The PDK used here is ASAP7 with modified .lib files: the timing, capacitance and power values were changed, while the .lef, .gds and wire RC files are unchanged. All results below are for the modified .lib, and differ from what the original PDK gives.

### src/rtl/seven_seg_display_ctrl.sv
// seven_seg_display_ctrl: latches a hex value or a binary value converted to BCD and drives
// N active-low seven-segment digits with leading-zero blanking, overflow dashes and blink.
module seven_seg_display_ctrl #(
  parameter int N_DIGITS  = 6,
  parameter int BLINK_DIV = 25_000_000
) (
  input  logic                    i_clk,
  input  logic                    i_arst_n,
  input  logic [4*N_DIGITS-1:0]   i_value,
  input  logic                    i_valid,
  output logic                    o_ready,
  input  logic                    i_mode_dec,
  input  logic                    i_blank_lz,
  input  logic                    i_blink_en,
  output logic [7*N_DIGITS-1:0]   o_display,
  output logic                    o_overflow
);
  localparam int W  = 4*N_DIGITS;
  localparam int CW = $clog2(W+1);
  localparam int BW = $clog2(BLINK_DIV);
  function automatic longint unsigned pow10(input int n);
    longint unsigned p = 1;
    for (int i = 0; i < n; i++) p = p*10;
    return p;
  endfunction
  localparam longint unsigned DEC_LIM = pow10(N_DIGITS) - 1;
  localparam logic [W-1:0] DEC_MAX = W'(DEC_LIM);
  localparam logic [6:0] DASH = 7'b0111111;
  localparam logic [6:0] GLYPH [16] = '{
    7'b1000000, 7'b1111001, 7'b0100100, 7'b0110000,
    7'b0011001, 7'b0010010, 7'b0000010, 7'b1111000,
    7'b0000000, 7'b0011000, 7'b0001000, 7'b0000011,
    7'b1000110, 7'b0100001, 7'b0000110, 7'b0001110
  };
  typedef enum logic {IDLE, CONV} state_t;
  state_t state_q, state_d;
  logic [W-1:0] sr_q, sr_d, bcd_q, bcd_d, bcd_adj, bcd_nxt, digits_q, digits_d;
  logic [CW-1:0] cnt_q, cnt_d;
  logic [BW-1:0] bc_q, bc_d;
  logic [7*N_DIGITS-1:0] disp_q, disp_d, segs;
  logic blank_q, blank_d, blank_pend_q, blank_pend_d;
  logic ovf_q, ovf_d, dash_q, dash_d, shown_q, shown_d, phase_q, phase_d;
  logic acc, too_big, dec_ok, dec_ovf, hex_ld, conv, last, lead;
  assign acc     = i_valid & o_ready;
  assign too_big = i_value > DEC_MAX;
  assign dec_ok  = acc & i_mode_dec & ~too_big;
  assign dec_ovf = acc & i_mode_dec & too_big;
  assign hex_ld  = acc & ~i_mode_dec;
  assign conv    = state_q == CONV;
  assign last    = conv && cnt_q == CW'(W-1);
  always_ff @(posedge i_clk or negedge i_arst_n) begin
    if (!i_arst_n) state_q <= IDLE;
    else state_q <= state_d;
  end
  always_comb begin
    state_d = (state_q == IDLE) ? (dec_ok ? CONV : IDLE) : (last ? IDLE : CONV);
  end
  always_comb begin
    o_ready = state_q == IDLE;
  end
  // Shift-add-3: correct every BCD digit >= 5 before shifting in the next binary bit.
  always_comb begin
    bcd_adj = bcd_q;
    for (int k = 0; k < N_DIGITS; k++)
      bcd_adj[4*k+:4] = (bcd_q[4*k+:4] >= 4'd5) ? bcd_q[4*k+:4] + 4'd3 : bcd_q[4*k+:4];
    bcd_nxt = {bcd_adj[W-2:0], sr_q[W-1]};
  end
  always_comb begin
    sr_d         = dec_ok ? i_value : (conv ? {sr_q[W-2:0], 1'b0} : sr_q);
    bcd_d        = dec_ok ? '0 : (conv ? bcd_nxt : bcd_q);
    cnt_d        = dec_ok ? '0 : (conv ? cnt_q + 1'b1 : cnt_q);
    digits_d     = hex_ld ? i_value : (last ? bcd_nxt : digits_q);
    blank_pend_d = dec_ok ? i_blank_lz : blank_pend_q;
    blank_d      = (hex_ld | dec_ovf) ? i_blank_lz : (last ? blank_pend_q : blank_q);
    ovf_d        = acc ? dec_ovf : ovf_q;
    dash_d       = dec_ovf ? 1'b1 : ((hex_ld | last) ? 1'b0 : dash_q);
    shown_d      = shown_q | hex_ld | dec_ovf | last;
    bc_d         = (bc_q == BW'(BLINK_DIV-1)) ? '0 : bc_q + 1'b1;
    phase_d      = phase_q ^ (bc_q == BW'(BLINK_DIV-1));
  end
  // Dashes bypass blanking; the old value stays on screen until a new one is latched.
  always_comb begin
    lead = 1'b1;
    segs = '1;
    for (int k = N_DIGITS-1; k >= 0; k--) begin
      lead = lead & (digits_q[4*k+:4] == 4'd0);
      segs[7*k+:7] = dash_q ? DASH : ((blank_q && lead && k != 0) ? 7'h7f : GLYPH[digits_q[4*k+:4]]);
    end
    disp_d = (!shown_q || (i_blink_en && phase_q)) ? '1 : segs;
  end
  always_ff @(posedge i_clk or negedge i_arst_n) begin
    if (!i_arst_n) begin
      sr_q         <= '0;
      bcd_q        <= '0;
      cnt_q        <= '0;
      digits_q     <= '0;
      blank_pend_q <= 1'b0;
      blank_q      <= 1'b0;
      ovf_q        <= 1'b0;
      dash_q       <= 1'b0;
      shown_q      <= 1'b0;
      bc_q         <= '0;
      phase_q      <= 1'b0;
      disp_q       <= '1;
    end else begin
      sr_q         <= sr_d;
      bcd_q        <= bcd_d;
      cnt_q        <= cnt_d;
      digits_q     <= digits_d;
      blank_pend_q <= blank_pend_d;
      blank_q      <= blank_d;
      ovf_q        <= ovf_d;
      dash_q       <= dash_d;
      shown_q      <= shown_d;
      bc_q         <= bc_d;
      phase_q      <= phase_d;
      disp_q       <= disp_d;
    end
  end
  assign o_display  = disp_q;
  assign o_overflow = ovf_q;
endmodule

### config.mk
export PLATFORM = asap7
export DESIGN_NAME = seven_seg_display_ctrl
export DESIGN_NICKNAME = d
export VERILOG_FILES = /design/src/rtl/seven_seg_display_ctrl.sv
export SDC_FILE = /design/constraint.sdc
export NUM_CORES = 1
export LEC_CHECK = 0
export ABC_AREA = 1
export BUFFER_PORTS_ARGS = -buffer_cell BUFx2_ASAP7_75t_R
export CAP_MARGIN = 20
export CORE_UTILIZATION = 35
export CORNER = TC
export CTS_CLUSTER_SIZE = 8
export DETAILED_ROUTE_END_ITERATION = 10
export PLACE_DENSITY = 0.53
export SYNTH_ARGS = -nofsm -noshare
export SYNTH_HDL_FRONTEND = slang
export SYNTH_SLANG_ARGS = --single-unit
export TC_NLDM_LIB_FILES = /design/modified/asap7sc7p5t_AO_RVT_TT_nldm_211120.lib /design/modified/asap7sc7p5t_INVBUF_RVT_TT_nldm_220122.lib /design/modified/asap7sc7p5t_OA_RVT_TT_nldm_211120.lib /design/modified/asap7sc7p5t_SIMPLE_RVT_TT_nldm_211120.lib /design/modified/asap7sc7p5t_SEQ_RVT_TT_nldm_220123.lib
### constraint.sdc
# times in ps, capacitances in fF
create_clock -name i_clk -period 370 [get_ports i_clk]
set_input_delay 18.5 -clock i_clk [delete_from_list [all_inputs] [get_ports i_clk]]
set_output_delay 18.5 -clock i_clk [all_outputs]
set_load 0.5 [all_outputs]
### asap7_excerpts/config.mk
# Excerpt of asap7/config.mk
# A value set with ?= is a default, which the design's own settings replace.
export DONT_USE_CELLS          = *x1p*_ASAP7* *xp*_ASAP7*
export DONT_USE_CELLS          += SDF* ICG*
export PLACE_DENSITY ?= 0.60
export MIN_ROUTING_LAYER       ?= M2
export MIN_CLK_ROUTING_LAYER   ?= M4
export MAX_ROUTING_LAYER       ?= M7
### asap7_excerpts/tech.lef
# Excerpt of asap7/lef/asap7_tech_1x_201209.lef
LAYER M1
  TYPE ROUTING ;
  DIRECTION VERTICAL ;
  PITCH 0.036 ;
  WIDTH 0.018 ;
END M1
LAYER M2
  TYPE ROUTING ;
  DIRECTION HORIZONTAL ;
  WIDTH 0.018 ;
  PITCH 0.045 0.036 ;
END M2
LAYER M3
  TYPE ROUTING ;
  DIRECTION VERTICAL ;
  PITCH 0.036 ;
  WIDTH 0.018 ;
END M3
LAYER M4
  TYPE ROUTING ;
  DIRECTION HORIZONTAL ;
  PITCH 0.048 ;
  WIDTH 0.024 ;
END M4
LAYER M5
  TYPE ROUTING ;
  DIRECTION VERTICAL ;
  PITCH 0.048 ;
  WIDTH 0.024 ;
END M5
LAYER M6
  TYPE ROUTING ;
  DIRECTION HORIZONTAL ;
  PITCH 0.064 ;
  WIDTH 0.032 ;
END M6
LAYER M7
  TYPE ROUTING ;
  DIRECTION VERTICAL ;
  PITCH 0.064 ;
  WIDTH 0.032 ;
  TYPE ROUTING ;
  DIRECTION VERTICAL ;
END M7
# Excerpt of asap7/lef/asap7sc7p5t_28_R_1x_220121a.lef
SITE asap7sc7p5t
  CLASS CORE ;
  SIZE 0.054 BY 0.270 ;
END asap7sc7p5t
### asap7_excerpts/setRC.tcl
# Excerpt of asap7/setRC.tcl
# kohm/um and fF/um, for estimates until the routed wires are extracted.
set_layer_rc -layer M2 -resistance 4.62311E-02 -capacitance 1.84542E-01
set_layer_rc -layer M3 -resistance 3.63251E-02 -capacitance 1.53955E-01
set_layer_rc -layer M4 -resistance 2.03083E-02 -capacitance 1.89434E-01
set_layer_rc -layer M5 -resistance 1.93005E-02 -capacitance 1.71593E-01
set_layer_rc -layer M6 -resistance 1.18619E-02 -capacitance 1.76146E-01
set_layer_rc -layer M7 -resistance 1.25311E-02 -capacitance 1.47030E-01
set_wire_rc -signal -resistance 3.23151E-02 -capacitance 1.73323E-01
set_wire_rc -clock -resistance 5.13971E-02 -capacitance 1.44549E-01
### asap7_excerpts/modified/cells.lib
/* Modified .lib (not the original ASAP7 values) */
/* An excerpt, not the whole library; the values are the modified ones that the flow read. It holds,
   for a selection of cell families, the type with the most total area after synthesis of run 1.
   Some cells of the worst setup path after synthesis of run 1 are included. Delay tables are given
   for some arcs of that path, cut to the rows and columns near its slews and loads. The other
   tables are samples, cut to their first index points. All files have the units and conditions of
   the first. Other cells, attributes and tables are omitted. */
/* /design/modified/asap7sc7p5t_AO_RVT_TT_nldm_211120.lib (modified) */
library (asap7sc7p5t_AO_RVT_TT_nldm_211120) {
  delay_model : table_lookup;
  capacitive_load_unit (1,ff);
  leakage_power_unit : "1pW";
  time_unit : "1ps";
  voltage_unit : "1V";
  nom_voltage : 0.7;
  lu_table_template (delay_template_7x7_x1) {
    variable_1 : input_net_transition;
    variable_2 : total_output_net_capacitance;
  }
  power_lut_template (power_template_7x7_x1) {
    variable_1 : input_transition_time;
    variable_2 : total_output_net_capacitance;
  }
  cell (AO21x1_ASAP7_75t_R) {
    area : 0.08748;
    leakage_power () {
      value : 234.173;
    }
    pin (Y) {
      direction : output;
      function : "(A1 * A2) + (B)";
      max_capacitance : 46.08;
      timing () {
        related_pin : "A1";
        timing_sense : positive_unate;
        timing_type : combinational;
        cell_rise (delay_template_7x7_x1) {
          index_1 ("5, 10");
          index_2 ("0.72, 1.44");
          values ( \
            "14.1359, 16.9105", \
            "15.0752, 17.8484" \
          );
        }
      }
      internal_power () {
        related_pin : "B";
        when : "(!A1 * !A2)";
        rise_power (power_template_7x7_x1) {
          index_1 ("5, 10, 20");
          index_2 ("0.72, 1.44");
          values ( \
            "0.121286, 0.126151", \
            "0.116294, 0.120884", \
            "0.111403, 0.115272" \
          );
        }
      }
    }
    pin (A1) {
      direction : input;
      capacitance : 0.67835;
    }
    pin (A2) {
      direction : input;
      capacitance : 0.695424;
    }
    pin (B) {
      direction : input;
      capacitance : 0.696299;
    }
  }
}
/* /design/modified/asap7sc7p5t_INVBUF_RVT_TT_nldm_220122.lib (modified) */
library (asap7sc7p5t_INVBUF_RVT_TT_nldm_211120) {
  lu_table_template (delay_template_7x7_x1) {
    variable_1 : input_net_transition;
    variable_2 : total_output_net_capacitance;
  }
  cell (BUFx2_ASAP7_75t_R) {
    area : 0.0729;
    leakage_power () {
      value : 272.852;
    }
    pin (Y) {
      direction : output;
      function : "A";
      max_capacitance : 92.16;
      timing () {
        related_pin : "A";
        timing_sense : positive_unate;
        timing_type : combinational;
        cell_rise (delay_template_7x7_x1) {
          index_1 ("5, 10");
          index_2 ("1.44, 2.88, 5.76");
          values ( \
            "22.9664, 27.4629, 35.5656", \
            "25.3772, 29.7792, 38.0304" \
          );
        }
      }
    }
    pin (A) {
      direction : input;
      capacitance : 0.512908;
    }
  }
  cell (INVx1_ASAP7_75t_R) {
    area : 0.04374;
    leakage_power () {
      value : 80.8309;
    }
    pin (Y) {
      direction : output;
      function : "!A";
      max_capacitance : 46.08;
    }
    pin (A) {
      direction : input;
      capacitance : 0.545537;
    }
  }
  cell (INVx2_ASAP7_75t_R) {
    area : 0.05832;
    pin (Y) {
      direction : output;
      function : "!A";
      max_capacitance : 92.16;
      timing () {
        related_pin : "A";
        timing_sense : negative_unate;
        timing_type : combinational;
        cell_rise (delay_template_7x7_x1) {
          index_1 ("10, 20, 40");
          index_2 ("1.44, 2.88");
          values ( \
            "10.1008, 13.6486", \
            "13.5063, 18.0794", \
            "18.1401, 24.5019" \
          );
        }
      }
    }
    pin (A) {
      direction : input;
      capacitance : 1.04967;
    }
  }
}
/* /design/modified/asap7sc7p5t_OA_RVT_TT_nldm_211120.lib (modified) */
library (asap7sc7p5t_OA_RVT_TT_nldm_211120) {
  lu_table_template (delay_template_7x7_x1) {
    variable_1 : input_net_transition;
    variable_2 : total_output_net_capacitance;
  }
  cell (OAI21x1_ASAP7_75t_R) {
    area : 0.11664;
    leakage_power () {
      value : 194.718;
    }
    pin (Y) {
      direction : output;
      function : "(!A1 * !A2) + (!B)";
      max_capacitance : 46.08;
      timing () {
        related_pin : "A1";
        timing_sense : negative_unate;
        timing_type : combinational;
        cell_rise (delay_template_7x7_x1) {
          index_1 ("5, 10");
          index_2 ("0.72, 1.44");
          values ( \
            "13.9477, 17.7949", \
            "15.9956, 19.8815" \
          );
        }
      }
    }
    pin (A1) {
      direction : input;
      capacitance : 1.46837;
    }
    pin (A2) {
      direction : input;
      capacitance : 1.2573;
    }
    pin (B) {
      direction : input;
      capacitance : 1.65091;
    }
  }
}
/* /design/modified/asap7sc7p5t_SIMPLE_RVT_TT_nldm_211120.lib (modified) */
library (asap7sc7p5t_SIMPLE_RVT_TT_nldm_211120) {
  lu_table_template (delay_template_7x7_x1) {
    variable_1 : input_net_transition;
    variable_2 : total_output_net_capacitance;
  }
  power_lut_template (power_template_7x7_x1) {
    variable_1 : input_transition_time;
    variable_2 : total_output_net_capacitance;
  }
  cell (AND3x1_ASAP7_75t_R) {
    area : 0.08748;
    leakage_power () {
      value : 227.718;
    }
    pin (Y) {
      direction : output;
      function : "(A * B * C)";
      max_capacitance : 46.08;
      timing () {
        related_pin : "A";
        timing_sense : positive_unate;
        timing_type : combinational;
        cell_rise (delay_template_7x7_x1) {
          index_1 ("5, 10");
          index_2 ("0.72, 1.44, 2.88");
          values ( \
            "23.8745, 27.9973, 35.0481", \
            "25.2869, 29.4613, 36.4311" \
          );
        }
      }
    }
    pin (A) {
      direction : input;
      capacitance : 0.666423;
    }
    pin (B) {
      direction : input;
      capacitance : 0.624907;
    }
    pin (C) {
      direction : input;
      capacitance : 0.624088;
    }
  }
  cell (MAJx2_ASAP7_75t_R) {
    area : 0.13122;
    leakage_power () {
      value : 273.331;
    }
    pin (Y) {
      direction : output;
      function : "(A * B) + (A * C) + (B * C)";
      max_capacitance : 92.16;
      timing () {
        related_pin : "A";
        timing_sense : positive_unate;
        timing_type : combinational;
        cell_rise (delay_template_7x7_x1) {
          index_1 ("5, 10, 20");
          index_2 ("1.44, 2.88, 5.76");
          values ( \
            "18.0994, 21.3111, 26.7643", \
            "19.3314, 22.5367, 27.9897", \
            "22.0331, 25.2259, 30.6781" \
          );
        }
      }
    }
    pin (A) {
      direction : input;
      capacitance : 0.579689;
    }
    pin (B) {
      direction : input;
      capacitance : 1.09388;
    }
    pin (C) {
      direction : input;
      capacitance : 0.93024;
    }
  }
  cell (NAND2x1_ASAP7_75t_R) {
    area : 0.08748;
    leakage_power () {
      value : 136.853;
    }
    pin (Y) {
      direction : output;
      function : "(!A) + (!B)";
      max_capacitance : 46.08;
      timing () {
        related_pin : "B";
        timing_sense : negative_unate;
        timing_type : combinational;
        cell_rise (delay_template_7x7_x1) {
          index_1 ("10, 20, 40, 80");
          index_2 ("0.72, 1.44, 2.88, 5.76, 11.52");
          values ( \
            "7.82474, 10.1398, 14.6626, 23.556, 41.1116", \
            "10.2475, 12.9205, 17.4417, 26.2958, 43.9568", \
            "13.6874, 17.3345, 23.0124, 32.1985, 49.7434", \
            "18.5976, 23.6363, 31.3282, 43.0295, 61.1295" \
          );
        }
      }
      internal_power () {
        related_pin : "B";
        rise_power (power_template_7x7_x1) {
          index_1 ("5, 10");
          index_2 ("0.72, 1.44");
          values ( \
            "0.230735, 0.239914", \
            "0.221658, 0.228849" \
          );
        }
      }
    }
    pin (A) {
      direction : input;
      capacitance : 0.871361;
    }
    pin (B) {
      direction : input;
      capacitance : 0.871491;
    }
  }
  cell (NAND3x1_ASAP7_75t_R) {
    area : 0.16038;
    pin (Y) {
      direction : output;
      function : "(!A) + (!B) + (!C)";
      max_capacitance : 46.08;
      timing () {
        related_pin : "A";
        timing_sense : negative_unate;
        timing_type : combinational;
        cell_rise (delay_template_7x7_x1) {
          index_1 ("10, 20, 40, 80");
          index_2 ("2.88, 5.76");
          values ( \
            "15.8145, 24.7663", \
            "18.4212, 27.4649", \
            "24.0819, 33.0376", \
            "32.7103, 44.0238" \
          );
        }
      }
      timing () {
        related_pin : "B";
        timing_sense : negative_unate;
        timing_type : combinational;
        cell_fall (delay_template_7x7_x1) {
          index_1 ("20, 40");
          index_2 ("0.72, 1.44, 2.88");
          values ( \
            "9.00145, 10.8522, 14.1832", \
            "11.0129, 13.3272, 17.2284" \
          );
        }
      }
    }
    pin (A) {
      direction : input;
      capacitance : 1.13835;
    }
    pin (B) {
      direction : input;
      capacitance : 1.10909;
    }
    pin (C) {
      direction : input;
      capacitance : 1.06304;
    }
  }
  cell (NOR2x1_ASAP7_75t_R) {
    area : 0.08748;
    leakage_power () {
      value : 161.664;
    }
    pin (Y) {
      direction : output;
      function : "(!A * !B)";
      max_capacitance : 46.08;
    }
    pin (A) {
      direction : input;
      capacitance : 1.06144;
    }
    pin (B) {
      direction : input;
      capacitance : 1.07821;
    }
  }
  cell (NOR2x2_ASAP7_75t_R) {
    area : 0.1458;
    pin (Y) {
      direction : output;
      function : "(!A * !B)";
      max_capacitance : 92.16;
      timing () {
        related_pin : "B";
        timing_sense : negative_unate;
        timing_type : combinational;
        cell_fall (delay_template_7x7_x1) {
          index_1 ("20, 40, 80, 160");
          index_2 ("2.88, 5.76, 11.52");
          values ( \
            "17.934, 24.0199, 35.3257", \
            "23.6898, 31.6114, 43.929", \
            "31.3732, 42.3406, 58.6648", \
            "42.0622, 56.9927, 79.4347" \
          );
        }
      }
    }
    pin (A) {
      direction : input;
      capacitance : 2.04664;
    }
    pin (B) {
      direction : input;
      capacitance : 2.17388;
    }
  }
  cell (OR3x1_ASAP7_75t_R) {
    area : 0.08748;
    leakage_power () {
      value : 162.01;
    }
    pin (Y) {
      direction : output;
      function : "(A) + (B) + (C)";
      max_capacitance : 46.08;
      timing () {
        related_pin : "A";
        timing_sense : positive_unate;
        timing_type : combinational;
        cell_rise (delay_template_7x7_x1) {
          index_1 ("5, 10");
          index_2 ("0.72, 1.44, 2.88");
          values ( \
            "17.03, 20.9472, 28.3913", \
            "19.1749, 23.0847, 30.5405" \
          );
        }
      }
    }
    pin (A) {
      direction : input;
      capacitance : 0.526443;
    }
    pin (B) {
      direction : input;
      capacitance : 0.492225;
    }
    pin (C) {
      direction : input;
      capacitance : 0.49248;
    }
  }
  cell (TIEHIx1_ASAP7_75t_R) {
    area : 0.04374;
    leakage_power () {
      value : 1.80628;
    }
    pin (H) {
      direction : output;
      function : "1";
    }
  }
  cell (XOR2x2_ASAP7_75t_R) {
    area : 0.16038;
    leakage_power () {
      value : 471.411;
    }
    pin (Y) {
      direction : output;
      function : "(A * !B) + (!A * B)";
      max_capacitance : 92.16;
      timing () {
        related_pin : "A";
        timing_sense : positive_unate;
        timing_type : combinational;
        when : "!B";
        cell_rise (delay_template_7x7_x1) {
          index_1 ("5, 10");
          index_2 ("1.44, 2.88, 5.76");
          values ( \
            "18.8138, 22.0046, 27.473", \
            "19.7991, 22.9876, 28.4559" \
          );
        }
      }
    }
    pin (A) {
      direction : input;
      capacitance : 0.966879;
    }
    pin (B) {
      direction : input;
      capacitance : 1.02063;
    }
  }
}
/* /design/modified/asap7sc7p5t_SEQ_RVT_TT_nldm_220123.lib (modified) */
library (asap7sc7p5t_SEQ_RVT_TT_nldm_220123) {
  lu_table_template (delay_template_7x7) {
    variable_1 : input_net_transition;
    variable_2 : total_output_net_capacitance;
  }
  power_lut_template (passive_power_template_7x1) {
    variable_1 : input_transition_time;
  }
  cell (DFFASRHQNx1_ASAP7_75t_R) {
    area : 0.37908;
    leakage_power () {
      value : 608.851;
    }
    pin (QN) {
      direction : output;
      function : "IQN";
      max_capacitance : 46.08;
      timing () {
        related_pin : "CLK";
        timing_sense : non_unate;
        timing_type : rising_edge;
        cell_rise (delay_template_7x7) {
          index_1 ("5, 10");
          index_2 ("1.44, 2.88");
          values ( \
            "63.814, 73.4518", \
            "65.761, 75.4054" \
          );
        }
      }
    }
    pin (CLK) {
      direction : input;
      capacitance : 0.578624;
      internal_power () {
        when : "(!D * !RESETN * !SETN * !QN)";
        rise_power (passive_power_template_7x1) {
          index_1 ("5, 10");
          values ( \
            "0.339108, 0.335417" \
          );
        }
      }
    }
    pin (D) {
      direction : input;
      capacitance : 0.702099;
    }
    pin (RESETN) {
      direction : input;
      capacitance : 0.924737;
    }
    pin (SETN) {
      direction : input;
      capacitance : 1.34931;
    }
    ff (IQN,IQNN) {
      clear : "!SETN";
      clocked_on : "CLK";
      next_state : "!D";
      preset : "!RESETN";
    }
  }
}
(results with the modified .lib)
# ---- Word level (Yosys, flattened, before mapping)
# Memory sizes are Yosys's and may differ from the RTL's.
# Cells that the tools add are included.
dict set report word_totals {
  register_bits 151
  mem_bits_ro 672
  input_bits 30
  output_inout_bits 44
  word_cells 130
  memories 6
}
# memory words width read_ports rd_clocked_by_memory_dff wr line_no
set mem_list {}
lappend mem_list {{(name not given)} 16 7 1 0 0 87} ;# segs[7*k+:7] = dash_q ? DASH : ((blank_q && lead && k != 0) ? 7'h7f : GLYPH[digits_q[4*k+:4]]);
lappend mem_list {{(name not given)} 16 7 1 0 0 87}
lappend mem_list {{(name not given)} 16 7 1 0 0 87}
lappend mem_list {{(name not given)} 16 7 1 0 0 87}
lappend mem_list {{(name not given)} 16 7 1 0 0 87}
lappend mem_list {{(name not given)} 16 7 1 0 0 87}
dict set report op_classes {
  add_sub_neg 8
  n_lt_le_gt_ge 13
  n_eq_ne 2
  n_mux 46
  bitwise 24
  n_reduce_logical 18
}
# operator n
set ops {}
lappend ops {{$mux W7} 23}
lappend ops {{$mux W24} 6}
lappend ops {{$mux W42} 1}
lappend ops {{$ge A5 B5 Y1 const B} 6}
lappend ops {{$not A4 Y5} 6}
lappend ops {{$add A25 B1 Y25 const B} 1}
lappend ops {{$eq A25 B25 Y1 const B} 1}
lappend ops {{$mux W25} 1}
lappend ops {{$ge A4 B3 Y1 const B} 6}
lappend ops {{$gt A24 B20 Y1 const B} 1}
lappend ops {{$add A4 B2 Y4 const B} 5}
lappend ops {{$logic_not A4 Y1} 5}
lappend ops {{$mux W4} 5}
lappend ops {{$mux W5} 2}
lappend ops {{$and A1 B1 Y1} 9}
lappend ops {{$reduce_bool A2 Y1} 4}
lappend ops {{$logic_and A1 B1 Y1} 7}
lappend ops {{$mux W1} 7}
lappend ops {{$add A5 B1 Y5 const B} 1}
lappend ops {{$eq A5 B5 Y1 const B} 1}
lappend ops {{$or A1 B1 Y1} 5}
lappend ops {{$add A3 B2 Y3 const B} 1}
lappend ops {{$mux W3} 1}
lappend ops {{$not A1 Y1} 3}
lappend ops {{3 further kinds} 3}

# ---- Depth between registers and ports, before layout
# Gate-level depths: netlist of run 1.
dict set report logic_depth {
  ltp_word 9
  mapped_depth 12
  mapped_depth_nobuf 12
}

# ---- Least setup slack after synthesis of run 1
# No wires, ideal clock.
dict set report synth_timing {
  kind {register to register}
  startpoint {register bc_q[0]}
  endpoint {register bc_q[21]}
  setup_ps 21.1
  arrival_ps 285.0
  t_required_ps 348.9
  setup_slack_ps 63.9
  stages_incl_launch_ff 11
  path_buffers 0
  synth_period_minus_slack_ps 306.1
  path_cell_list {DFFASRHQNx1 -> INVx1 -> NAND3x1 -> NOR2x1 -> NAND3x1 -> NOR2x2 -> NAND2x1 -> INVx2 -> NAND2x1 -> NAND3x1 -> INVx2}
}
dict set report synth_via {
  elab_chain_cells 2
  word_cells_on_any_way 3
  cone_classes {1 x add/sub; 1 x eq/ne; 1 x mux}
}
# element line_no
set synth_rtl {}
lappend synth_rtl {{from (decl)} 39} ;# logic [BW-1:0] bc_q, bc_d;
lappend synth_rtl {{from (signal assigned)} 102} ;# bc_q <= '0;
lappend synth_rtl {{from (signal assigned)} 115} ;# bc_q <= bc_d;
lappend synth_rtl {{$add A25 B1 Y25 / $eq A25 B25 Y1 (equally long branches)} 78} ;# bc_d = (bc_q == BW'(BLINK_DIV-1)) ? '0 : bc_q + 1'b1;
lappend synth_rtl {{$mux W25 *} 78}
lappend synth_rtl {{net bc_d[21]} 39}
# Mark *: on every way through the listed nets, which the timed path passes. The rest lies on a longest branch.
# A chain may end at the register's enable or synchronous reset.

# ---- Worst setup path in the final report of run 1
dict set report layout_timing {
  startpoint {register state_q, in the netlist conv}
  endpoint {register digits_q[22]}
}
dict set report layout_via {
  elab_chain_cells 4
  word_cells_on_any_way 6
  cone_classes {1 x mux; 3 x bitwise; 2 x reduce/logical}
}
# element line_no
set layout_rtl {}
lappend layout_rtl {{from (decl)} 36} ;# state_t state_q, state_d;
lappend layout_rtl {{from (signal assigned)} 53} ;# else state_q <= state_d;
lappend layout_rtl {{$not A1 Y1} 59} ;# o_ready = state_q == IDLE;
lappend layout_rtl {{$and A1 B1 Y1} 44} ;# assign acc = i_valid & o_ready;
lappend layout_rtl {{$and A1 B1 Y1} 48} ;# assign hex_ld = acc & ~i_mode_dec;
lappend layout_rtl {{$mux W24 / $reduce_bool A2 Y1 (equally long branches)} -}
lappend layout_rtl {{to (signal assigned)} 109} ;# digits_q <= digits_d;
lappend layout_rtl {{to (decl)} 37} ;# logic [W-1:0] sr_q, sr_d, bcd_q, bcd_d, bcd_adj, bcd_nxt, digits_q, digits_d;
# Parallel ways exist; a longest one is shown, timed or not.

# ---- Cells and area after synthesis of run 1, for the excerpt's cell types
# cell n total_area_um2
set synth_cells_by_type {}
lappend synth_cells_by_type {DFFASRHQNx1 151 57.241}
lappend synth_cells_by_type {NAND2x1 231 20.208}
lappend synth_cells_by_type {NAND3x1 68 10.906}
lappend synth_cells_by_type {AO21x1 113 9.885}
lappend synth_cells_by_type {INVx1 226 9.885}
lappend synth_cells_by_type {XOR2x2 29 4.651}
lappend synth_cells_by_type {NOR2x1 45 3.937}
lappend synth_cells_by_type {OR3x1 37 3.237}
lappend synth_cells_by_type {BUFx2 34 2.479}
lappend synth_cells_by_type {OAI21x1 19 2.216}
lappend synth_cells_by_type {AND3x1 21 1.837}
lappend synth_cells_by_type {INVx2 6 0.350}
lappend synth_cells_by_type {NOR2x2 2 0.292}
lappend synth_cells_by_type {MAJx2 1 0.131}
lappend synth_cells_by_type {TIEHIx1 1 0.044}
lappend synth_cells_by_type {{other types (19)} 91 11.416}
lappend synth_cells_by_type {total 1075 138.714}

# ---- Slew, load and delay along the worst setup path after synthesis of run 1
# No wires, ideal clock.
dict set report synth_launch {
  kind {register to register}
  launch_clock_arrival_ps 0.0
}
# cell arc edges input_transition_ps load_cap_fF cell_delay_ps out_arrival_ps
set synth_arcs {}
lappend synth_arcs {DFFASRHQNx1 {CLK to QN} {rise to rise} 0.0 2.27 67.4 67.4}
lappend synth_arcs {INVx1 {A to Y} {rise to fall} 38.2 1.88 23.7 91.1}
lappend synth_arcs {NAND3x1 {C to Y} {fall to rise} 26.3 2.45 22.5 113.6}
lappend synth_arcs {NOR2x1 {A to Y} {rise to fall} 27.9 3.64 31.8 145.4}
lappend synth_arcs {NAND3x1 {A to Y} {fall to rise} 39.2 5.30 31.4 176.8}
lappend synth_arcs {NOR2x2 {B to Y} {rise to fall} 45.6 6.90 35.7 212.5}
lappend synth_arcs {NAND2x1 {B to Y} {fall to rise} 40.2 3.10 23.7 236.2}
lappend synth_arcs {INVx2 {A to Y} {rise to fall} 28.8 2.01 15.2 251.5}
lappend synth_arcs {NAND2x1 {B to Y} {fall to rise} 16.3 2.28 14.5 266.0}
lappend synth_arcs {NAND3x1 {B to Y} {rise to fall} 25.1 1.05 10.4 276.4}
lappend synth_arcs {INVx2 {A to Y} {fall to rise} 11.1 0.70 8.6 285.0}
dict set report synth_path_end {
  arrival_ps 285.0
  t_required_ps 348.9
  setup_slack_ps 63.9
}

(results with the modified .lib)
==> out/metrics.cfg, run 1 <==
[cells_and_area]
antenna_cells = 0
multi_input_area_um2 = 66.67
seqCellArea_um2 = 57.24
synthToLayoutAreaGrowth_pct = 21.95
drive_gt1_share_pct = 23.50
stdcell_count = 1593
nFillCells = 2114
finalNetCount = 1464
final_common_cell = NAND2x1
final_cell_mix = NAND2x1 (231), INVx1 (225), BUFx2 (209)

[synthesis]
synth.avg_cell_area_um2 = 0.1290
synth-async-reset-ratio_pct = 100.0
syn_area_um2 = 138.7
synth_comb_area_leader = simple AND/OR/NAND/NOR gates
netlist_instances = 1075
yosys.area.top_type = DFFASRHQNx1
synth_flop_cell = DFFASRHQNx1
synth_top_area_share_pct = 41.27
synth-adder-area-share_pct = 0.09460
yosys.area_share.simple_pct = 30.91
synth-compound-area-share_pct = 13.36
synth_xor_area_share_pct = 3.700
ys_types = 34
synth_warnings = 1
synth_seq_cells = 151
yosysSeqAreaShare_pct = 41.27
synth_area_leaders = DFFASRHQNx1 (41%), NAND2x1 (15%), NAND3x1 (7.9%), AO21x1 (7.1%), INVx1 (7.1%)

[clocking]
insertion_delay_ps = 125
clk_path_buf_depth = 2
cts.sinks = 151
root_buffer = BUFx4
cts_tree = built
htreeDepth = 4
path_clk_slew_ps = 24
cts-buffers-inserted = 17

[placement]
place_congestion = 0.5518
dpl.hpwl_mm = 2.062
port_buffers = 73
dp_cells = 1422

[worst_setup_path]
critical-path-slowest-cell = DFFASRHQNx1
crit_type = flop to flop
start_kind = flop
crit_chain = NAND2x2 > NOR2x2 > INVx2 > NAND2x2 > INVx3 > AOI22x1 > BUFx2 > OAI21x1 > BUFx2
critPathMaxStageDelay_ps = 93
rrSetupSlack_ps = 13
end_kind = flop
rr_endpoint = digits_q[22]
cp_max_fo = 25
reg2reg_depth = 9
timing.rr.start = conv
cp_data_required_time_ps = 473
startpoint = conv
worstPathArrival_ps = 460

[floorplan]
rows = 73
core_um2 = 391.7
initial_core_util_pct = 35.42
io_pins = 74
dieArea_um2 = 479.9
die_y_um = 21.91
die_width_um = 21.91

[timing]
skew_ps = 8.363
timing.fmax_ghz = 2.804
relSlewSlack_pct = 23.68
hold_viol = 0
worst_pin_slew_ps = 244.2
slew_violations = 0
min_period_ps = 356.7
setup_viol = 0
hold_ws_ps = 10.31
fin_setup_tns_ps = 0
fin_crit_sh_pct = 96.39
rsz0062_at_grt = no

[global_routing]
grt_util_all_layers_pct = 7.861
grt_max_degree = 53
grt_pass1_vias = 9187
grt_pass1_wl_mm = 4.740
grt-ovfl-total = 0

[job]
max-cap-violations = 0

[power_and_ir_drop]
power_density_nw_per_um2 = 18230
ir_worst_vdd_mv = 4.597
leakagePower_uw = 0.2172

[detailed_routing]
drc = 0
wl_m2_mm = 1.253
m3_length_mm = 1.429
detail-route-antenna-nets = 0
finalWirelength_mm = 2.971
drt_pass1_iterations = 4
vias = 9825
wl_per_cell_um = 1.865
viasPerCell = 6.168
drt_iter0_drc = 194
wl_m4_um = 208

[hold_path]
min_path_cells = 7
worstHoldStart = i_valid
hold_class = primary input to flop
whs_endpoint = o_overflow

[outcome]
outcome = completed

-- Yosys cell counts, types with 2 or more instances --
cell	number
NAND3x1	68
AOI21x1	9
NOR2x1	45
AND3x1	21
XNOR2x2	3
AND2x2	13
AOI22x1	7
AO21x1	113
OR3x1	37
BUFx2	34
AND4x1	4
INVx2	6
AO22x1	15
XOR2x2	29
NAND2x1	231
BUFx12f	3
AOI221x1	2
BUFx3	7
NOR2x2	2
OR2x2	2
INVx1	226
NAND2x2	2
INVx3	2
OA21x2	8
BUFx6f	2
DFFASRHQNx1	151
OAI21x1	19
AO221x1	8
-- metrics by stage --
step	utilization [%]	total power, uW	area, um^2	setup slack [ps]
after global routing	43.19	3206	169.2	0.5181
after detailed placement	39.07	2504	153.0	42.49
after CTS	43.10	3092	168.8	12.36
after floorplan	-	2296	145.3	63.91
after global placement	39.07	2498	153.0	46.94
final	43.19	3084	169.2	13.34
-- routing by layer --
metal  global-route usage, %  part of all wire (%)  up-vias
M1                         -                     -     3879
M2                     18.58                    42     5472
M3                     15.24                    48      408
M4                     2.391                   7.0       66
M5                     2.359                   2.7        0
M6                         0                     0        0
M7                         0                     0        -
-- worst max path at each step --
| stage | to | depth (start not counted) |
|---|---|---|
| finish | digits_q[22] | 9 |
| global route | o_ready | 2 |
| CTS | o_ready | 2 |
| detailed placement | bc_q[21] | 10 |
| global placement | bc_q[21] | 10 |
| floorplan | bc_q[21] | 10 |
-- layout make-up --
| type | instances | share of cell area [%] |
|---|---|---|
| Clock inverter | 7 | 0.4741 |
| Clock buffer | 25 | 2.887 |
| Tap cell | 146 | 2.517 |
| Tie cell | 151 | 3.905 |
| Inverter | 235 | 6.197 |
| Timing Repair Buffer | 237 | 10.77 |
| Multi-Input combinational cell | 641 | 39.42 |
| Sequential cell | 151 | 33.84 |
-- cells by family after synthesis --
family,Yosys count
and+or+nand+nor,427
buffers and inverters,282
AOI/OAI and AO/OA,181
DFF,151
xor gates and xnor gates,32
adders and majority gates,1
other,1
-- flip-flops by register name, summed over array words and instances, names as in the netlist, 5 cells and up --
signal / count
sr_q: 24
digits_q: 24
cnt_q: 5
bc_q: 25
bcd_q: 24
o_display: 42
-- where the power goes --
part | internal, uW | switching (uW) | total (uW)
clock network | 315 | 214 | 530
logic | 780 | 771 | 1550
registers | 865 | 138 | 1000
-- worst max-delay path, delay by kind of cell (launching register included) --
family | cells | cell delay, ps
buf+inv | 4 | 134
compound gates | 2 | 31
simple gates | 3 | 69
flops | 1 | 93
-- timing repair --
item | 4_1_cts | 5_1_grt
endpoints found under the setup margin | 1 | 1
pin swaps | 0 | 0
hold endpoints to repair | 181 | 3
hold buffers | 136 | 3
setup buffers | 0 | 0
gates cloned | 0 | 0
(Power assumes the default switching activity.)
==> run 2, diff against run 1 <==
--- a/config.mk
+++ b/config.mk
@@ -13,6 +13,7 @@
 export CTS_CLUSTER_SIZE = 8
 export DETAILED_ROUTE_END_ITERATION = 10
 export PLACE_DENSITY = 0.53
+export RECOVER_POWER = 50
 export SYNTH_ARGS = -nofsm -noshare
 export SYNTH_HDL_FRONTEND = slang
 export SYNTH_SLANG_ARGS = --single-unit
(results with the modified .lib)
==> out/metrics.cfg, run 2 (synthesized netlist as in run 1, its figures left out) <==
[outcome]
outcome = completed

[timing]
rsz0062_at_grt = no
min_period_ps = 356.3
fin_setup_tns_ps = 0
fin_crit_sh_pct = 96.29
hold_viol = 0
slew_violations = 0
relSlewSlack_pct = 29.60
timing.fmax_ghz = 2.807
skew_ps = 8.315
worst_pin_slew_ps = 225.3
setup_viol = 0

[cells_and_area]
nFillCells = 2120
final_common_cell = NAND2x1
antenna_cells = 0
drive_gt1_share_pct = 23.50
design_area_um2 = 168.9
finalNetCount = 1464
largest_register_ffs = 42
final_cell_mix = NAND2x1 (231), INVx1 (225), BUFx2 (215)
synthToLayoutAreaGrowth_pct = 21.74

[clocking]
clk_path_buf_depth = 2
htreeDepth = 4
insertion_delay_ps = 125
root_buffer = BUFx4
cts-buffers-inserted = 17
cts.sinks = 151
cts_tree = built
path_clk_slew_ps = 24

[detailed_routing]
viasPerCell = 6.173
vias = 9834
drc = 0
wl_per_cell_um = 1.865
drt_pass1_iterations = 4
finalWirelength_mm = 2.971
drt_iter0_drc = 197
detail-route-antenna-nets = 0

[worst_setup_path]
crit_type = flop to flop
cp_max_fo = 25
worstPathArrival_ps = 459
start_kind = flop
cp_data_required_time_ps = 473
end_kind = flop

[hold_path]
hold_class = primary input to flop

[floorplan]
io_pins = 74
core_um2 = 391.7
die_width_um = 21.91
die_y_um = 21.91
rows = 73
initial_core_util_pct = 35.42
dieArea_um2 = 479.9

[global_routing]
grt_pass1_vias = 9187
grt_max_degree = 53
grt_pass1_wl_mm = 4.740
grt-ovfl-total = 0
grt_util_all_layers_pct = 7.861

[power_and_ir_drop]
leakagePower_uw = 0.2161
pwr-share-comb_pct = 50.3
p_seq_share_pct = 32.6
power_uw = 3083
power.internal_uw = 1960
p_switching_uw = 1123
switching_share_pct = 36.43
ir_worst_vdd_mv = 4.599
clkPwrFrac_pct = 17.2
power_density_nw_per_um2 = 18260

[placement]
place_area_um2 = 153.0
place_congestion = 0.5518
port_buffers = 73
dpl.hpwl_mm = 2.062

[job]
max-cap-violations = 0

[run 2: area by class of cell]
cell class                 count  area, um^2  share of cell area (%)
inverter                     235       10.48                   6.208
clock inverter                 7      0.8019                  0.4749
clock buffer                  25       4.884                   2.892
sequential                   151       57.24                   33.90
tap                          146       4.257                   2.521
tie                          151       6.605                   3.911
timing repair buffer         237       17.92                   10.61
multi-input combinational    641       66.67                   39.48
[run 2: stage by stage]
step	instances	util [%]	setup slack (ps)	hold slack [ps]
final	1593	43.11	13.71	10.57
after global routing	1593	43.11	0.5181	0.3120
after CTS	1590	43.10	12.36	2.027
after detailed placement	1422	39.07	42.49	50.83
after global placement	1422	39.07	46.94	51.10
after floorplan	1225	-	63.91	-11.63
[run 2: power groups by stage]
stage          Sequential [uW]  Clock, uW  Combinational, uW
6_report                  1000        530               1550
5_1_grt                   1020        555               1630
4_1_cts                   1010        538               1550
3_5_place_dp              1020          0               1480
3_3_place_gp              1020          0               1480
2_1_floorplan              949          0               1350
[run 2: path summary, 6_finish.rpt]
| kind | startpoint | to | slack (ps) | cells after the start |
|---|---|---|---|---|
| worst min register to register | bc_q[0] | bc_q[0] | 62 | 0 |
| min in group asynchronous | i_arst_n | bc_q[8] | 47 | 6 |
| worst max register to register | conv | digits_q[22] | 14 | 9 |
| worst min-delay path | i_valid | o_overflow | 11 | 7 |
| max in group asynchronous | i_arst_n | o_display[1] | 175 | 6 |
| worst max-delay path | conv | digits_q[22] | 14 | 9 |
[run 2: layer usage]
metal	up-vias	GRT usage, %	wire (um)
M4	68	2.391	201
M7	-	0	0
M5	0	2.359	82
M2	5479	18.58	1262
M6	0	0	0
M1	3879	-	-
M3	408	15.24	1424
[run 2: worst max-delay path, stage by stage (launching register included)]
cell,delay (ps)
DFFASRHQNx1,93
NAND2x2,36
NOR2x2,21
INVx2,21
NAND2x2,12
INVx3,50
AOI22x1,19
BUFx2,35
OAI21x1,11
BUFx2,28
[run 2: repair_timing]
| item | CTS | global route |
|---|---|---|
| endpoints found under the hold margin | 181 | 3 |
| hold buffers | 136 | 3 |
| gates cloned | 0 | 0 |
| setup buffers | 0 | 0 |
| endpoints found under the setup margin | 1 | 1 |
==> run 3, diff against run 2 <==
--- a/config.mk
+++ b/config.mk
@@ -14,6 +14,7 @@
 export DETAILED_ROUTE_END_ITERATION = 10
 export PLACE_DENSITY = 0.53
 export RECOVER_POWER = 50
+export REMOVE_ABC_BUFFERS = 1
 export SYNTH_ARGS = -nofsm -noshare
 export SYNTH_HDL_FRONTEND = slang
 export SYNTH_SLANG_ARGS = --single-unit
(results with the modified .lib)
==> out/metrics.cfg, run 3 (synthesized netlist as in run 1, its figures left out) <==
[outcome]
outcome = finished with violations
violations = max-slew violations

[clocking]
clk_path_buf_depth = 2
cts_setup_buffers = 0
root_buffer = BUFx4
path_clk_slew_ps = 26
htreeDepth = 4
cts-buffers-inserted = 17
cts.sinks = 151
cts_tree = built
insertion_delay_ps = 123

[detailed_routing]
drc = 0
drt_iter0_drc = 224
finalWirelength_mm = 2.853
drt_pass1_iterations = 3
wl_per_cell_um = 1.809
detail-route-antenna-nets = 0
viasPerCell = 6.149
vias = 9697

[global_routing]
grt_pass1_wl_mm = 4.614
grt_util_all_layers_pct = 7.491
grt_pass1_vias = 9006
grt-ovfl-total = 0
grt_max_degree = 49

[timing]
skew_ps = 8.987
relSlewSlack_pct = -35.68
fin_crit_sh_pct = 96.60
hold_viol = 0
setup_viol = 0
slew_violations = 49
min_period_ps = 357.4
timing.fmax_ghz = 2.798
worst_pin_slew_ps = 434.2
fin_setup_tns_ps = 0
rsz0062_at_grt = no

[cells_and_area]
finalNetCount = 1448
final_cell_mix = NAND2x1 (231), INVx1 (226), BUFx2 (203)
drive_gt1_share_pct = 22.57
antenna_cells = 0
nFillCells = 2105
post-route-util_pct = 42.87
synthToLayoutAreaGrowth_pct = 21.05
final_common_cell = NAND2x1
largest_register_ffs = 42

[worst_setup_path]
cp_data_required_time_ps = 468
rrSetupSlack_ps = 13
critPathMaxStageDelay_ps = 78
crit_type = flop to flop
reg2reg_depth = 13
crit_chain = INVx1 > NAND3x1 > NOR2x1 > NAND2x1 > BUFx3 > NAND2x1 > OAI21x1 > INVx1 > NAND3x1 > BUFx2 > NAND2x1 > BUFx2 > INVx1
critical-path-slowest-cell = DFFASRHQNx1
cp_max_fo = 6
start_kind = flop
worstPathArrival_ps = 456
end_kind = flop

[power_and_ir_drop]
power_uw = 3027
ir_worst_vdd_mv = 4.532
leakagePower_uw = 0.2111
power_density_nw_per_um2 = 18020

[floorplan]
die_width_um = 21.91
initial_core_util_pct = 35.42
core_um2 = 391.7
dieArea_um2 = 479.9
io_pins = 74
rows = 73
die_y_um = 21.91

[hold_path]
min_path_cells = 6
hold_class = primary input to flop

[job]
max-cap-violations = 0

[placement]
place_congestion = 0.5404
port_buffers = 73
dpl.hpwl_mm = 2.032

==> run 3: worst paths after layout <==
kind | from | endpoint
min in group asynchronous | i_arst_n | bcd_q[14]
worst max register to register | cnt_q[0] | blank_q
worst min register to register | bc_q[0] | bc_q[0]
worst min-delay path | i_value[10] | digits_q[10]
worst max-delay path | cnt_q[0] | blank_q
max in group asynchronous | i_arst_n | o_display[25]
==> run 3: repair_timing <==
action                                  CTS  global route
endpoints found under the setup margin    0             5
hold buffers                            124             0
endpoints found under the hold margin   144             0
==> run 3: final cells by class <==
type,instances,area (um^2),share of cell area [%]
multi-input cells,641,66.67,39.71
flip-flops and latches,151,57.24,34.09
repair buffers,221,16.55,9.855
inverters,235,10.48,6.243
tie cells,151,6.605,3.933
well taps,146,4.257,2.535
clock buffers,18,3.572,2.127
clock inverters,14,2.537,1.511
==> run 3: layer usage <==
layer | GRT usage [%] | wire length, um | up-vias
M3 | 15.23 | 1431 | 305
M7 | 0 | 0 | -
M1 | - | - | 3847
M2 | 17.72 | 1211 | 5488
M6 | 0 | 0 | 0
M4 | 1.526 | 141 | 57
M5 | 2.065 | 68 | 0
==> run 3: critical path: cells and delay by family, from the launching register on <==
kind / cells / cell delay, ps
compound gates: 1 / 12
buf+inv: 6 / 145
flops: 1 / 78
simple gates: 6 / 97
==> run 3: power breakdown <==
group          internal [uW]  total [uW]  switching, uW  leakage (uW)
registers                865        1010            144        0.0536
clock network            264         517            253        0.0146
logic                    753        1500            748         0.143
==> run 3: stage by stage <==
stage	hold WS (ps)	instances	instance area [um^2]	setup slack, ps
finish	6.375	1577	167.9	12.59
global route	0.3411	1577	167.9	0.6593
CTS	0.08568	1577	168.4	12.93
detailed placement	47.93	1421	153.1	33.14
global placement	48.82	1421	153.1	38.09
floorplan	-11.63	1178	141.0	-581.8
